`src/rtl/ch_measure_ctrl.sv`:
```
// Equivalent-time sampling sequencer: for each delay code, ramp the DAC threshold until the comparator drops, then emit one point.
// Optional macro CH_MEASURE_SYNC_EN: 2-flop synchronizers on cmp_out_i and threshold_rdy_i.
module ch_measure_ctrl #(
    parameter int SETTLE_CYCLES = 4,
    parameter int TW            = 10,
    parameter int VW            = 16
) (
    input  logic          clk_i,
    input  logic          arst_i,
    input  logic          run_i,
    input  logic [VW-1:0] threshold_delta_i,
    input  logic [TW-1:0] d_code_delta_i,
    output logic [VW-1:0] threshold_o,
    output logic          threshold_wre_o,
    input  logic          threshold_rdy_i,
    input  logic          cmp_out_i,
    output logic          stb_req_o,
    input  logic          stb_valid_i,
    output logic [TW-1:0] d_code_o,
    output logic          point_rdy_o,
    output logic [VW-1:0] point_v_o,
    output logic [TW-1:0] point_t_o
);

    localparam int CW = 16;
`ifdef CH_MEASURE_SYNC_EN
    localparam int SYNC_LAT = 2;
`else
    localparam int SYNC_LAT = 0;
`endif
    localparam logic [CW-1:0] LO_TIMEOUT  = 16'd15;
    localparam logic [CW-1:0] SETTLE_LAST = CW'(SETTLE_CYCLES + SYNC_LAT - 1);
    localparam logic [TW-1:0] CODE_MAX    = {TW{1'b1}};

    typedef enum logic [3:0] {
        ST_IDLE    = 4'd0,
        ST_WR      = 4'd1,
        ST_WAIT_LO = 4'd2,
        ST_WAIT_HI = 4'd3,
        ST_REQ     = 4'd4,
        ST_SETTLE  = 4'd5,
        ST_SAMPLE  = 4'd6,
        ST_EMIT    = 4'd7,
        ST_NEXT    = 4'd8,
        ST_DONE    = 4'd9
    } state_t;

    // A zero step would stall the search, so it is promoted to one.
    function automatic logic [VW-1:0] thr_step(input logic [VW-1:0] d);
        thr_step = (d == {VW{1'b0}}) ? {{(VW-1){1'b0}}, 1'b1} : d;
    endfunction

    function automatic logic [TW-1:0] next_code(input logic [TW-1:0] c, input logic [TW-1:0] d);
        logic [TW:0]   sum;
        logic [TW-1:0] dd;
        dd        = (d == {TW{1'b0}}) ? {{(TW-1){1'b0}}, 1'b1} : d;
        sum       = {1'b0, c} + {1'b0, dd};
        next_code = sum[TW] ? CODE_MAX : sum[TW-1:0];
    endfunction

    state_t        state_r, state_n;
    logic [VW-1:0] thr_r, thr_n;
    logic [TW-1:0] code_r, code_n;
    logic [CW-1:0] cnt_r, cnt_n;
    logic [VW-1:0] pv_r, pv_n;
    logic [TW-1:0] pt_r, pt_n;
    logic          wre_r, req_r, prdy_r;
    logic [VW:0]   thr_sum_s;
    logic          cmp_s, rdy_s;

`ifdef CH_MEASURE_SYNC_EN
    logic [1:0] cmp_sync_r, rdy_sync_r;

    // Two-flop synchronizers for the asynchronous comparator and DAC-ready inputs.
    always_ff @(posedge clk_i or posedge arst_i) begin
        if (arst_i) begin
            cmp_sync_r <= 2'b00;
            rdy_sync_r <= 2'b00;
        end else begin
            cmp_sync_r <= {cmp_sync_r[0], cmp_out_i};
            rdy_sync_r <= {rdy_sync_r[0], threshold_rdy_i};
        end
    end
    assign cmp_s = cmp_sync_r[1];
    assign rdy_s = rdy_sync_r[1];
`else
    assign cmp_s = cmp_out_i;
    assign rdy_s = threshold_rdy_i;
`endif

    // Next-state and next-value logic; dropping run_i aborts every active state.
    always_comb begin
        state_n   = state_r;
        thr_n     = thr_r;
        code_n    = code_r;
        cnt_n     = cnt_r;
        pv_n      = pv_r;
        pt_n      = pt_r;
        thr_sum_s = {1'b0, thr_r} + {1'b0, thr_step(threshold_delta_i)};
        if (!run_i && (state_r != ST_IDLE) && (state_r != ST_DONE)) begin
            state_n = ST_IDLE;
        end else begin
            case (state_r)
                ST_IDLE: begin
                    if (run_i) begin
                        code_n  = {TW{1'b0}};
                        thr_n   = {VW{1'b0}};
                        state_n = ST_WR;
                    end else begin
                        state_n = ST_IDLE;
                    end
                end
                ST_WR: begin
                    cnt_n   = {CW{1'b0}};
                    state_n = ST_WAIT_LO;
                end
                ST_WAIT_LO: begin
                    if (!rdy_s || (cnt_r == LO_TIMEOUT)) begin
                        state_n = ST_WAIT_HI;
                    end else begin
                        cnt_n = cnt_r + 16'd1;
                    end
                end
                ST_WAIT_HI: begin
                    if (rdy_s) begin
                        state_n = ST_REQ;
                    end else begin
                        state_n = ST_WAIT_HI;
                    end
                end
                ST_REQ: begin
                    if (stb_valid_i) begin
                        cnt_n   = {CW{1'b0}};
                        state_n = ST_SETTLE;
                    end else begin
                        state_n = ST_REQ;
                    end
                end
                ST_SETTLE: begin
                    if (cnt_r == SETTLE_LAST) begin
                        state_n = ST_SAMPLE;
                    end else begin
                        cnt_n = cnt_r + 16'd1;
                    end
                end
                ST_SAMPLE: begin
                    // Bit VW of the sum flags overflow: keep the last in-range threshold.
                    if (cmp_s && !thr_sum_s[VW]) begin
                        thr_n   = thr_sum_s[VW-1:0];
                        state_n = ST_WR;
                    end else begin
                        pv_n    = thr_r;
                        pt_n    = code_r;
                        state_n = ST_EMIT;
                    end
                end
                ST_EMIT: begin
                    state_n = ST_NEXT;
                end
                ST_NEXT: begin
                    if (code_r == CODE_MAX) begin
                        state_n = ST_DONE;
                    end else begin
                        code_n  = next_code(code_r, d_code_delta_i);
                        thr_n   = {VW{1'b0}};
                        state_n = ST_WR;
                    end
                end
                ST_DONE: begin
                    if (!run_i) begin
                        state_n = ST_IDLE;
                    end else begin
                        state_n = ST_DONE;
                    end
                end
                default: begin
                    state_n = ST_IDLE;
                end
            endcase
        end
    end

    // State and output registers; strobe/write/point pulses track the state being entered.
    always_ff @(posedge clk_i or posedge arst_i) begin
        if (arst_i) begin
            state_r <= ST_IDLE;
            thr_r   <= {VW{1'b0}};
            code_r  <= {TW{1'b0}};
            cnt_r   <= {CW{1'b0}};
            pv_r    <= {VW{1'b0}};
            pt_r    <= {TW{1'b0}};
            wre_r   <= 1'b0;
            req_r   <= 1'b0;
            prdy_r  <= 1'b0;
        end else begin
            state_r <= state_n;
            thr_r   <= thr_n;
            code_r  <= code_n;
            cnt_r   <= cnt_n;
            pv_r    <= pv_n;
            pt_r    <= pt_n;
            wre_r   <= (state_n == ST_WR);
            req_r   <= (state_n == ST_REQ);
            prdy_r  <= (state_n == ST_EMIT);
        end
    end

    assign threshold_o     = thr_r;
    assign threshold_wre_o = wre_r;
    assign stb_req_o       = req_r;
    assign d_code_o        = code_r;
    assign point_rdy_o     = prdy_r;
    assign point_v_o       = pv_r;
    assign point_t_o       = pt_r;

endmodule

```
`config.mk`:
```
export PLATFORM = ihp-sg13g2
export DESIGN_NAME = ch_measure_ctrl
export DESIGN_NICKNAME = d
export VERILOG_FILES = /design/src/rtl/ch_measure_ctrl.sv
export SDC_FILE = /design/constraint.sdc
export NUM_CORES = 1
export LEC_CHECK = 0
export BUFFER_PORTS_ARGS = -buffer_cell sg13g2_buf_2
export CAP_MARGIN = 30
export CORE_MARGIN = 20
export CORE_UTILIZATION = 48
export DETAILED_ROUTE_END_ITERATION = 6
export PLACE_DENSITY = 0.76
export SLEW_MARGIN = 20
export SYNTH_ARGS = -nofsm -noshare
export SYNTH_HDL_FRONTEND = slang
export SYNTH_SLANG_ARGS = --single-unit
```
`constraint.sdc`:
```
create_clock -name clk_i -period 4.7 [get_ports clk_i]
set_input_delay 0.47 -clock clk_i [delete_from_list [all_inputs] [get_ports clk_i]]
set_output_delay 0.47 -clock clk_i [all_outputs]
set_load 0.01 [all_outputs]
```
### Yosys cells after proc, flatten, opt, wreduce, memory -nomap -nowiden

Index checks and enable logic that the tools add are counted.

| operators by class | value |
|---|---|
| $add $sub $neg | 3 |
| divide/modulo/power cells | 0 |
| shift operators | 0 |
| magnitude comparators | 0 |
| multiplexer cells | 24 |
| reduce and logical (&&, ||, !) cells | 18 |
| bitwise operators | 2 |
| eq/ne operators | 22 |
| $mul | 0 |

Operators with widths:

| kind | number |
|---|---|
| 16-bit 2-to-1 mux | 7 |
| 16-bit case mux with 4 select lines | 1 |
| 16-bit case mux with 3 select lines | 1 |
| 10-bit 2-to-1 mux | 4 |
| 4-bit case mux with 10 select lines | 1 |
| 4-bit by 3-bit == test with 1-bit output (second input constant) | 6 |
| 4-bit 2-to-1 mux | 5 |
| 10-bit case mux with 2 select lines | 1 |
| 16-bit by 16-bit adder with 17-bit output | 1 |
| 16-bit by 1-bit adder with 16-bit output (second input constant) | 1 |
| 16-bit by 2-bit == test with 1-bit output (second input constant) | 1 |
| 16-bit by 4-bit == test with 1-bit output (second input constant) | 1 |
| 16-bit logical NOT | 1 |
| 2-bit != test (second input constant) | 6 |
| 10-bit by 10-bit adder with 11-bit output | 1 |
| 10-bit == test (second input constant) | 1 |
| 10-bit logical NOT | 1 |
| 5-bit AND reduction | 2 |
| 4-bit by 1-bit == test with 1-bit output (second input constant) | 2 |
| 4-bit by 2-bit == test with 1-bit output (second input constant) | 2 |
| 4-bit == test (second input constant) | 2 |
| 4-bit nonzero test | 2 |
| 3-bit 2-to-1 mux | 2 |
| 4-bit logical NOT | 1 |
| other kinds (10) | 16 |

| storage, ports and cells | value |
|---|---|
| word-level logic and storage cells | 78 |
| bits in writable memories | 0 |
| latch bits | 0 |
| memories kept | 0 |
| memory bits (read-only) | 0 |
| bits of input ports | 32 |
| register bits after elaboration | 75 |

### Logic depth before layout (Yosys ltp)

Gate-level depths: netlist of the first run.

| depth | value |
|---|---|
| depth after elaboration | 9 |
| mapped depth | 14 |
| depth with buffers taken out | 9 |

### Worst setup path after synthesis of the first run

OpenSTA, ideal clock, no wires.

| path | value |
|---|---|
| kind | input to register |
| from | input port threshold_delta_i[1] |
| to | register pt_r[0] (netlist: point_t_o[0]) |
| buffers on the path | 4 |
| stages on the path | 13 |
| path slack | 2.710 ns |
| library setup time | 0.123 ns |
| data arrival time | 1.866 ns |
| path through | buf_4 -> nor4_1 -> nand4_1 -> nand4_1 -> buf_4 -> a21o_1 -> a221oi_1 -> or2_1 -> o21ai_1 -> nand2_1 -> buf_4 -> buf_8 -> mux2_2 |

| between the ends | value |
|---|---|
| longest elaborated chain between the ends | 7 |

Ends and longest elaborated chain:

| item | RTL line | RTL |
|---|---|---|
| start, declared | 11 | `input logic [VW-1:0] threshold_delta_i,` |
| 16-bit logical NOT | 50 | `thr_step = (d == {VW{1'b0}}) ? {{(VW-1){1'b0}}, 1'b1} : d;` |
| 16-bit 2-to-1 mux * | 50 |  |
| 16-bit by 16-bit adder with 17-bit output * | 99 | `thr_sum_s = {1'b0, thr_r} + {1'b0, thr_step(threshold_delta_i)};` |
| 1-bit logical NOT * | 148 | `if (cmp_s && !thr_sum_s[VW]) begin` |
| 1-bit logical AND * | 148 |  |
| 1-bit NOT (no line) * | n/a |  |
| 3-bit AND reduction (no line) * | n/a |  |
| end signal, assigned | 191 | `pt_r <= {TW{1'b0}};` |
| end signal, assigned | 201 | `pt_r <= pt_n;` |
| end, declared | 66 | `logic [TW-1:0] pt_r, pt_n;` |

Mark *: on every way between the ends. The rest lies on a longest branch, timed or not.
A chain may end at the register's enable or synchronous reset.

### Worst setup path after layout of the first run

| path | value |
|---|---|
| from | register code_r[1] (netlist: d_code_o[1]) |
| to | register code_r[6] (netlist: d_code_o[6]) |

| between the ends | value |
|---|---|
| longest elaborated chain between the ends | 4 |

Ends and longest elaborated chain:

| item | RTL line | RTL |
|---|---|---|
| start, declared | 63 | `logic [TW-1:0] code_r, code_n;` |
| start signal, assigned | 188 | `code_r <= {TW{1'b0}};` |
| start signal, assigned | 198 | `code_r <= code_n;` |
| 10-bit by 10-bit adder with 11-bit output | 57 | `sum = {1'b0, c} + {1'b0, dd};` |
| 10-bit 2-to-1 mux | 58 | `next_code = sum[TW] ? CODE_MAX : sum[TW-1:0];` |
| 10-bit 2-to-1 mux | 161 | `if (code_r == CODE_MAX) begin` |
| 10-bit case mux with 2 select lines | 103 | `case (state_r)` |

Parallel ways exist; a longest one is shown, timed or not. The select of a mux whose other input is x is not followed.

==> impl_metrics.ini, run 1 <==
[outcome]
outcome = finished, violations left
failed_checks = max-fanout violations

[power]
p_per_area_nw_per_um2 = 217
p_total_mw = 2.10
p_leak_nw = 561
irDropWorstVdd_v = 0.00256

[yosys]
syn_area_sq_um = 8760
synth-main-ff-cell = dfrbpq_1
synth_top_area_cell = dfrbpq_1
yosysSeqAreaShare = 0.420
netlist_instances = 549
ys_warn_count = 1
synth_cell_types = 34
avgSynthCellArea_sq_um = 16.0
yosys_register_bits = 75
synth_top_area_frac = 0.420
synthTopCellsByArea = dfrbpq_1, mux2_1, o21ai_1
synth_fp_nets = 581

[job]
drv_cap = 0

[timing]
worst_pin_slew_ns = 0.335
fmax_mhz = 448
min_period_over_period = 0.475
slew_headroom = 0.866
timing.final.ws_setup_ns = 2.47
setup_tns_ns = 0
setup_viol = 0
maxSlewViolCount = 0
final_hold_viol_count = 0
period_minus_slack_ns = 2.23
grt_setup_unrepaired = false
fanout_violations = 1
skew_ns = 0.00426

[clock_network]
cts_setup_buffers = 0
cts_buffers = 17
cts_root_buf = buf_4
clock_path_buffers = 2
cts.sinks = 75
clk_pin_slew_ns = 0.03
cts_resized = 0
cts-hold-fix-buffers = 0
clk_latency_ns = 0.33
cts-htree-levels = 4
tritoncts = built

[global_routing]
grtUsageTotal = 0.0773
grt_use_metal3 = 0.118
grt_pass1_wl_microns = 27600
grt_busiest_layer = Metal2
grt_overflow_total = 0
grt_max_degree = 17
use_metal4 = 0
antenna_found_initial = 0
grt_pass1_vias = 4253
use_metal2 = 0.201

[worst_setup_path]
reg2reg_depth = 11
cp_top_family = compound AO/OA/AOI/OAI gates
worstReg2RegStart = d_code_o[1]
slowest_stage = a221oi_1
start_kind = flop
cp-end-kind = flop
max_stage_delay_ns = 0.28
regToRegSetupSlack_ns = 2.47
cp.arrival_ns = 2.44
path_buf_inv = 2
crit_top_cell = a221oi_1
cp.required_ns = 4.91
cp_max_fo = 6
reg2reg_to = d_code_o[6]
crit_chain = buf_1 > and2_1 > a221oi_1 > a221oi_1 > or4_1 > a221oi_1 > nand2b_2 > a221oi_1 > o21ai_1 > buf_1 > o21ai_1
crit_type = flop to flop

[placed_design]
port_buffers = 86
gp_congestion = 0.541
hpwlAfterDp_microns = 13800
pre_cts_slack_ns = 2.18

[final_layout]
layout.area.seq_sq_um = 3670
diodes = 0
area_delta_synth_final_pct = 10.2
multiInputGateArea_sq_um = 4400
num-fill-cells = 1002
nNetsFinal = 681
drive_gt1_frac = 0.166

[route]
postRouteWirelength_microns = 17300
num_vias = 4250
wire_per_inst_microns = 26.6
dr.pass1.iters = 4
drt-initial-drc-count = 233
avgViaCountPerCell = 6.52
drc = 0
antenna_left = 0

[floorplanning]
dieArea_sq_um = 30700
die_h_microns = 175
core_area_sq_um = 17800
nWellTaps = 0
die_x_microns = 175
start_util = 0.491
io_pins = 87
row_count = 35

[hold_path]
hold_class = flop to flop
min-delay-start = point_t_o[5]
holdPathStages = 1
hold_path_end = point_t_o[5]
## sequential cells by signal, indices dropped and copies added (netlist names)
name / count
cnt_r: 16
point_v_o: 16
threshold_o: 16
d_code_o: 10
point_t_o: 10
state_r: 4
point_rdy_o: 1
stb_req_o: 1
threshold_wre_o: 1
## report_power, final
part,switching [mW],total [mW],internal [mW]
clock,0.171,0.431,0.259
sequential,0.0836,1.12,1.04
combinational,0.295,0.542,0.247
total,0.549,2.10,1.55
## cell usage after synthesis, drive strengths merged (11+ instances only)
cell	number
or2	11
buf	40
xnor2	20
and2	14
xor2	26
nand2	41
o21ai	46
dfrbpq	75
a21oi	35
nor3	18
a21o	30
nand2b	12
nand4	14
inv	23
mux2	28
nor2	49
nor4	13
## layer usage
metal	wire, microns	vias to the layer above
Metal2	9230	1975
Metal3	7660	103
Metal4	435	0
Metal5	0	-
Metal1	-	2172
## cells in the final DEF, fill, tap and decap left out, types with 2 or more instances in the layout
| cell | Yosys | final |
|---|---|---|
| nor4_1 | 12 | 12 |
| nor3_1 | 18 | 18 |
| o21ai_1 | 46 | 46 |
| xnor2_1 | 20 | 20 |
| nand3b_1 | 3 | 3 |
| mux2_1 | 26 | 26 |
| and2_1 | 14 | 14 |
| nor2b_1 | 7 | 7 |
| mux2_2 | 2 | 2 |
| buf_1 | 12 | 35 |
| buf_8 | 9 | 16 |
| a22oi_1 | 8 | 8 |
| nand4_1 | 14 | 14 |
| dfrbpq_1 | 75 | 75 |
| buf_2 | 9 | 86 |
| and3_1 | 3 | 3 |
| a221oi_1 | 10 | 10 |
| nand2_1 | 41 | 41 |
| xor2_1 | 26 | 26 |
| a21oi_1 | 35 | 35 |
| and4_1 | 5 | 5 |
| nand3_1 | 10 | 10 |
| or3_1 | 6 | 6 |
| or2_1 | 11 | 11 |
| or4_1 | 2 | 2 |
| nor2_1 | 48 | 48 |
| nand2b_1 | 11 | 11 |
| inv_1 | 23 | 28 |
| a21o_1 | 30 | 30 |
## cell families (layout without fill, tap and decap cells)
family          count (synthesis)  after routing  share of synthesized area
compound gates                129            129                      0.154
xor+xnor                       46             46                     0.0762
buf+inv                        63            166                     0.0779
flops                          75             75                      0.420
mux                            28             28                     0.0584
simple gates                  208            208                      0.214
## through the flow
stage / instance area (sq um) / hold WS [ns] / std cells / utilization
final: 9650 / 0.317 / 652 / 0.541
after global routing: 9650 / 0.330 / 652 / 0.541
after CTS: 9650 / 0.319 / 652 / 0.541
after detailed placement: 9240 / 0.309 / 630 / 0.518
after global placement: 9240 / 0.308 / 630 / 0.518
after floorplan: 8760 / 0.310 / 549 / -
## final cells by class
class	count	share of cell area
multi-input combinational	411	0.456
timing repair buffer	121	0.107
sequential	75	0.381
inverter	23	0.0130
clock buffer	17	0.0406
clock inverter	5	0.00282
## worst max path at each step
stage,from,end,cells after the start
after floorplan,threshold_delta_i[1],point_t_o[0],13
after global placement,threshold_delta_i[12],point_v_o[3],11
after detailed placement,threshold_delta_i[12],point_v_o[9],11
after CTS,d_code_o[1],d_code_o[6],11
after global routing,d_code_o[0],d_code_o[0],11
final,d_code_o[1],d_code_o[6],11
Note: power is estimated with default switching activity, not from simulation.
==> run 2: changes to the inputs <==
Settings changed: ABC_AREA from default to 1.
Clock period 4.7 ns to 2.2 ns, I/O delays scaled along.
==> run 2 against run 1 <==
  * The run still ends with max-fanout violations unresolved
  * Global-route usage is 0.45 points higher
  * Flip-flop and latch count stayed put
  * Wire length is 3.3% higher
  * Largest power group unchanged
  * Area after synthesis is 2.5% lower
  * Sequential share of layout area is 1.4 points lower
  * Final cell count is 21% higher
  * Total power is 96% higher
  * Critical endpoint is now point_v_o[12]
  * Utilization is 4.5 points higher
  * Non-clock buffer count is 23 higher
  * Critical path depth is 12 higher
==> impl_metrics.ini, run 2 <==
[outcome]
outcome = finished, violations left
failed_checks = max-fanout violations

[yosys]
yosysSeqAreaShare = 0.430
ys_warn_count = 1
avgSynthCellArea_sq_um = 13.3
synthTopCellsByCount = nand2_1, dfrbpq_1, nand3_1
yosysMostFrequentCell = nand2_1
synth_cell_types = 29
yosys_register_bits = 75
synth_top_area_cell = dfrbpq_1
synth_top_area_frac = 0.430
synth_fp_nets = 675
syn_area_sq_um = 8540
synth-main-ff-cell = dfrbpq_1
netlist_instances = 643
synthTopCellsByArea = dfrbpq_1, nand2_1, nand3_1

[timing]
fanout_violations = 1
worst_pin_slew_ns = 0.345
slew_headroom = 0.863
setup_viol = 0
final_hold_viol_count = 0
skew_ns = 0.00856
maxSlewViolCount = 0
period_minus_slack_ns = 2.00
min_period_over_period = 0.909
fmax_mhz = 500

[worst_setup_path]
critPathLaunch = threshold_o[1]
worstReg2RegStart = threshold_o[1]
cp.required_ns = 2.42
reg2reg_depth = 23
path_buf_inv = 2
cp-end-kind = flop
cp_top_family = simple AND/OR/NAND/NOR gates
slowest_stage = dfrbpq_1
crit_type = flop to flop
reg2reg_to = point_v_o[12]
start_kind = flop
crit_top_cell = nand2_2
crit_chain = xor2_1 > nand3_1 > nand2_2 > nand2_2 > nand3_1 > nand3_1 > nand2_2 > nand2_2 > nand2_2 > nand3_1 > nand2_2 > nand2_2 > nand2_2 > nand2_2 > nand2_2 > nand2_2 > nand2_2 > nand2_2 > nand2_2 > buf_1 > buf_1 > nand3_1 > nand2_1
regToRegSetupSlack_ns = 0.20
max_stage_delay_ns = 0.18
cp.arrival_ns = 2.22
cp_max_fo = 5

[route]
antenna_left = 0
dr.pass1.iters = 4
wire_per_inst_microns = 22.6
wl_metal4_microns = 467
num_vias = 4488
postRouteWirelength_microns = 17900
drt-initial-drc-count = 291
wl_metal3_microns = 7590
avgViaCountPerCell = 5.68
wl_metal2_microns = 9820
drc = 0

[placed_design]
hpwlAfterDp_microns = 14400
port_buffers = 86
gp_congestion = 0.557
placed_cell_area_sq_um = 9510

[floorplanning]
start_util = 0.500
die_x_microns = 173
nWellTaps = 0
die_h_microns = 173
io_pins = 87
dieArea_sq_um = 30100
row_count = 34
core_area_sq_um = 17100

[global_routing]
grt_overflow_total = 0
grt_pass1_vias = 4483
grtUsageTotal = 0.0818
antenna_found_initial = 0
grt_pass1_wl_microns = 28800
grt_max_degree = 17

[clock_network]
clock_path_buffers = 2
cts-htree-levels = 4
clk_latency_ns = 0.34
cts_buffers = 17
cts.sinks = 75
cts_root_buf = buf_4
tritoncts = built
clk_pin_slew_ns = 0.04

[final_layout]
drive_gt1_frac = 0.237
diodes = 0
final_cell_mix = nand2_1, buf_2, dfrbpq_1
area_delta_synth_final_pct = 17.2
final_area_sq_um = 10000
mostFrequentLayoutCell = nand2_1
fin_util = 0.586
nNetsFinal = 819

[power]
p_per_area_nw_per_um2 = 410
irDropWorstVdd_v = 0.0106
p_leak_nw = 495

[hold_path]
hold_class = input pin to flop
holdPathStages = 5
min-delay-start = d_code_delta_i[9]
hold_path_end = d_code_o[9]

[job]
drv_cap = 0
run 2: cell count changes after synthesis, moves of 15 or more:
| cell | delta |
|---|---|
| nand2_2 | +50 |
| a21o_1 | -28 |
| xnor2_1 | -15 |
| nand2_1 | +120 |
| xor2_1 | -17 |
| mux2_1 | -26 |
| o21ai_1 | -32 |
| nand3_1 | +61 |
| nor2_1 | +16 |
| inv_1 | +42 |
run 2: stage by stage:
stage	instances	hold WS, ns	power [mW]	TNS [ns]	setup slack (ns)
6_report	790	0.211	4.10	0	0.200
5_1_grt	790	0.206	4.29	-0.0371	-0.0189
4_1_cts	782	0.183	4.07	0	0.147
3_5_place_dp	760	0.278	3.14	-1.38	-0.0769
3_3_place_gp	760	0.275	3.11	0	0.00991
2_1_floorplan	643	0.280	2.78	0	0.207
run 2: layer usage:
layer / track usage / vias to the layer above / part of all wire
Metal1: - / 2399 / -
Metal2: 0.215 / 2005 / 0.55
Metal3: 0.123 / 82 / 0.42
Metal4: 0 / 2 / 0.026
Metal5: 0 / - / 0.00028
run 2: report_power, final:
part | internal (mW) | switching [mW]
Sequential | 2.01 | 0.0789
Clock | 0.555 | 0.374
Combinational | 0.433 | 0.646
run 2: layout make-up:
class / count / area (sq um)
Inverter: 66 / 361
Multi-Input combinational cell: 483 / 4230
Timing Repair Buffer: 144 / 1320
Sequential cell: 75 / 3670
Clock inverter: 5 / 27.2
Fill cell: 964 / 7080
Clock buffer: 17 / 392
run 2: logic make-up after synthesis:
logic type             count (synthesis)  share of synthesized area
buffers and inverters                 85                     0.0758
AO/OA/AOI/OAI                         44                     0.0484
XOR/XNOR                              14                     0.0238
flip-flops                            75                      0.430
AND/OR/NAND/NOR                      425                      0.422
run 2: worst min-delay path: cells and delay by family:
kind / cells / cell delay, ns
AOI/OAI and AO/OA: 1 / 0.07
buffers and inverters: 2 / 0.10
and+or+nand+nor: 2 / 0.09
run 2: timing repair:
action | CTS | global route
setup endpoints to repair | 0 | 43
setup buffers | 0 | 8
hold buffers | 0 | 0
resized for setup | 0 | 6
run 2: worst max-delay path by stage:
| stage | to | cells after the start | slack, ns |
|---|---|---|---|
| floorplan | point_v_o[2] | 29 | 0.21 |
| global placement | point_t_o[1] | 28 | 0.01 |
| detailed placement | point_t_o[1] | 28 | -0.08 |
| CTS | point_t_o[1] | 23 | 0.15 |
| global route | threshold_o[15] | 22 | -0.02 |
| finish | point_v_o[12] | 23 | 0.20 |
==> run 3: changes to the inputs <==
Settings changed: ABC_AREA 1 to 0, CELL_PAD_IN_SITES_DETAIL_PLACEMENT from default to 2, CELL_PAD_IN_SITES_GLOBAL_PLACEMENT from default to 2, CORE_UTILIZATION 48 to 38, PLACE_DENSITY 0.76 to 0.89.
==> run 3 against run 2 <==
  * The run still ends with max-fanout violations unresolved
  * Highest routed layer is now Metal4
  * Total power up 27%
  * Die area grew 22%
  * First-iteration DRC count is 54% lower
  * Wire length increased by 18%
  * Worst hold slack lost 0.054 ns
  * Critical path depth decreased by 13
  * Via count is 4.4% lower
  * Global-route usage decreased by 0.35 points
==> impl_metrics.ini, run 3 (synthesis gave the netlist of run 1 again) <==
[timing]
period_minus_slack_ns = 2.01
setup_tns_ns = 0
final_hold_viol_count = 0
fanout_violations = 1
timing.final.ws_setup_ns = 0.193
min_period_over_period = 0.912
worst_pin_slew_ns = 0.391
skew_ns = 0.00399
setup_viol = 0
maxSlewViolCount = 0
grt_setup_unrepaired = false
fmax_mhz = 498
hold_ws_ns = 0.156
slew_headroom = 0.844

[clock_network]
clk_pin_slew_ns = 0.03
cts_buffers = 17
cts_root_buf = buf_8
cts_resized = 0
cts.sinks = 75
clk_latency_ns = 0.30
cts-htree-levels = 4
tritoncts = built
cts-hold-fix-buffers = 0
clock_path_buffers = 2
cts_setup_buffers = 0

[worst_setup_path]
regToRegSetupSlack_ns = 0.19
reg2reg_to = threshold_o[5]
worstReg2RegStart = cnt_r[10]
slowest_stage = nor4_1
reg2reg_depth = 10
crit_chain = nor4_1 > and3_1 > nand2_1 > a221oi_1 > nor4_1 > o21ai_1 > buf_1 > buf_1 > a21o_1 > a21o_1
cp_max_fo = 8
cp.required_ns = 2.38
max_stage_delay_ns = 0.32
cp-end-kind = flop
cp.arrival_ns = 2.19
path_buf_inv = 2
crit_type = flop to flop
cp_top_family = simple AND/OR/NAND/NOR gates
start_kind = flop

[global_routing]
grt_pass1_vias = 4653
grtUsageTotal = 0.0783
antenna_found_initial = 0
grt_pass1_wl_microns = 32800
grt_overflow_total = 0
grt_max_degree = 17

[power]
p_per_area_nw_per_um2 = 517
p_leak_nw = 804
irDropWorstVdd_v = 0.00666
p_total_mw = 5.21

[final_layout]
fin_util = 0.452
num-fill-cells = 1473
final_area_sq_um = 10100
nNetsFinal = 688
drive_gt1_frac = 0.171
diodes = 0
area_delta_synth_final_pct = 15.1
layout.area.seq_sq_um = 3670
final_cell_mix = buf_2, dfrbpq_1, nor2_1
multiInputGateArea_sq_um = 4410
fin_cells = 659
mostFrequentLayoutCell = buf_2

[floorplanning]
io_pins = 87
die_h_microns = 192
core_area_sq_um = 22300
start_util = 0.393
die_x_microns = 192
row_count = 39
dieArea_sq_um = 36800
nWellTaps = 0

[route]
antenna_left = 0
drt-initial-drc-count = 135
wl_metal3_microns = 8970
wl_metal4_microns = 201
dr.pass1.iters = 4
wl_metal2_microns = 12000
wire_per_inst_microns = 32.1
drc = 0
postRouteWirelength_microns = 21200
num_vias = 4292
avgViaCountPerCell = 6.51

[hold_path]
hold_class = input pin to flop
holdPathStages = 3
hold_path_end = d_code_o[9]
min-delay-start = d_code_delta_i[9]

[placed_design]
pre_cts_slack_ns = 0.106
placed_cell_area_sq_um = 9290
dp.cells = 637
gp_congestion = 0.539
hpwlAfterDp_microns = 16600
port_buffers = 86

[job]
drv_cap = 0

[outcome]
outcome = finished, violations left
failed_checks = max-fanout violations
run 3: worst register-to-register path: cells and delay by family, from the launching register on:
kind	cells	stage delay, ns
and+or+nand+nor	4	0.75
DFF	1	0.22
buffers and inverters	2	0.34
AOI/OAI and AO/OA	4	0.58
run 3: metal layers:
| metal | up-vias | track usage | share of wire |
|---|---|---|---|
| Metal1 | 2182 | - | - |
| Metal2 | 2061 | 0.206 | 0.57 |
| Metal3 | 49 | 0.117 | 0.42 |
| Metal4 | 0 | 0.000490 | 0.0095 |
| Metal5 | - | 0 | 0 |
run 3: layout make-up:
cell class              count  area share
multi-input cells         411       0.438
flip-flops and latches     75       0.364
repair buffers            128       0.108
clock buffers              17      0.0743
inverters                  23      0.0124
clock inverters             5     0.00270
run 3: report_power, final:
group / total [mW] / internal, mW / switching, mW
Sequential: 2.42 / 2.22 / 0.199
Clock: 1.57 / 1.09 / 0.478
Combinational: 1.21 / 0.534 / 0.679
run 3: worst max path at each step:
| stage | start | to | slack, ns | depth (start not counted) |
|---|---|---|---|---|
| global placement | threshold_delta_i[12] | threshold_o[5] | 0.19 | 11 |
| finish | cnt_r[10] | threshold_o[5] | 0.19 | 10 |
| detailed placement | threshold_delta_i[12] | point_v_o[6] | 0.11 | 12 |
| global route | d_code_o[0] | d_code_o[2] | 0.05 | 10 |
| floorplan | d_code_o[0] | d_code_o[8] | 0.40 | 11 |
| CTS | d_code_o[0] | d_code_o[4] | 0.17 | 10 |
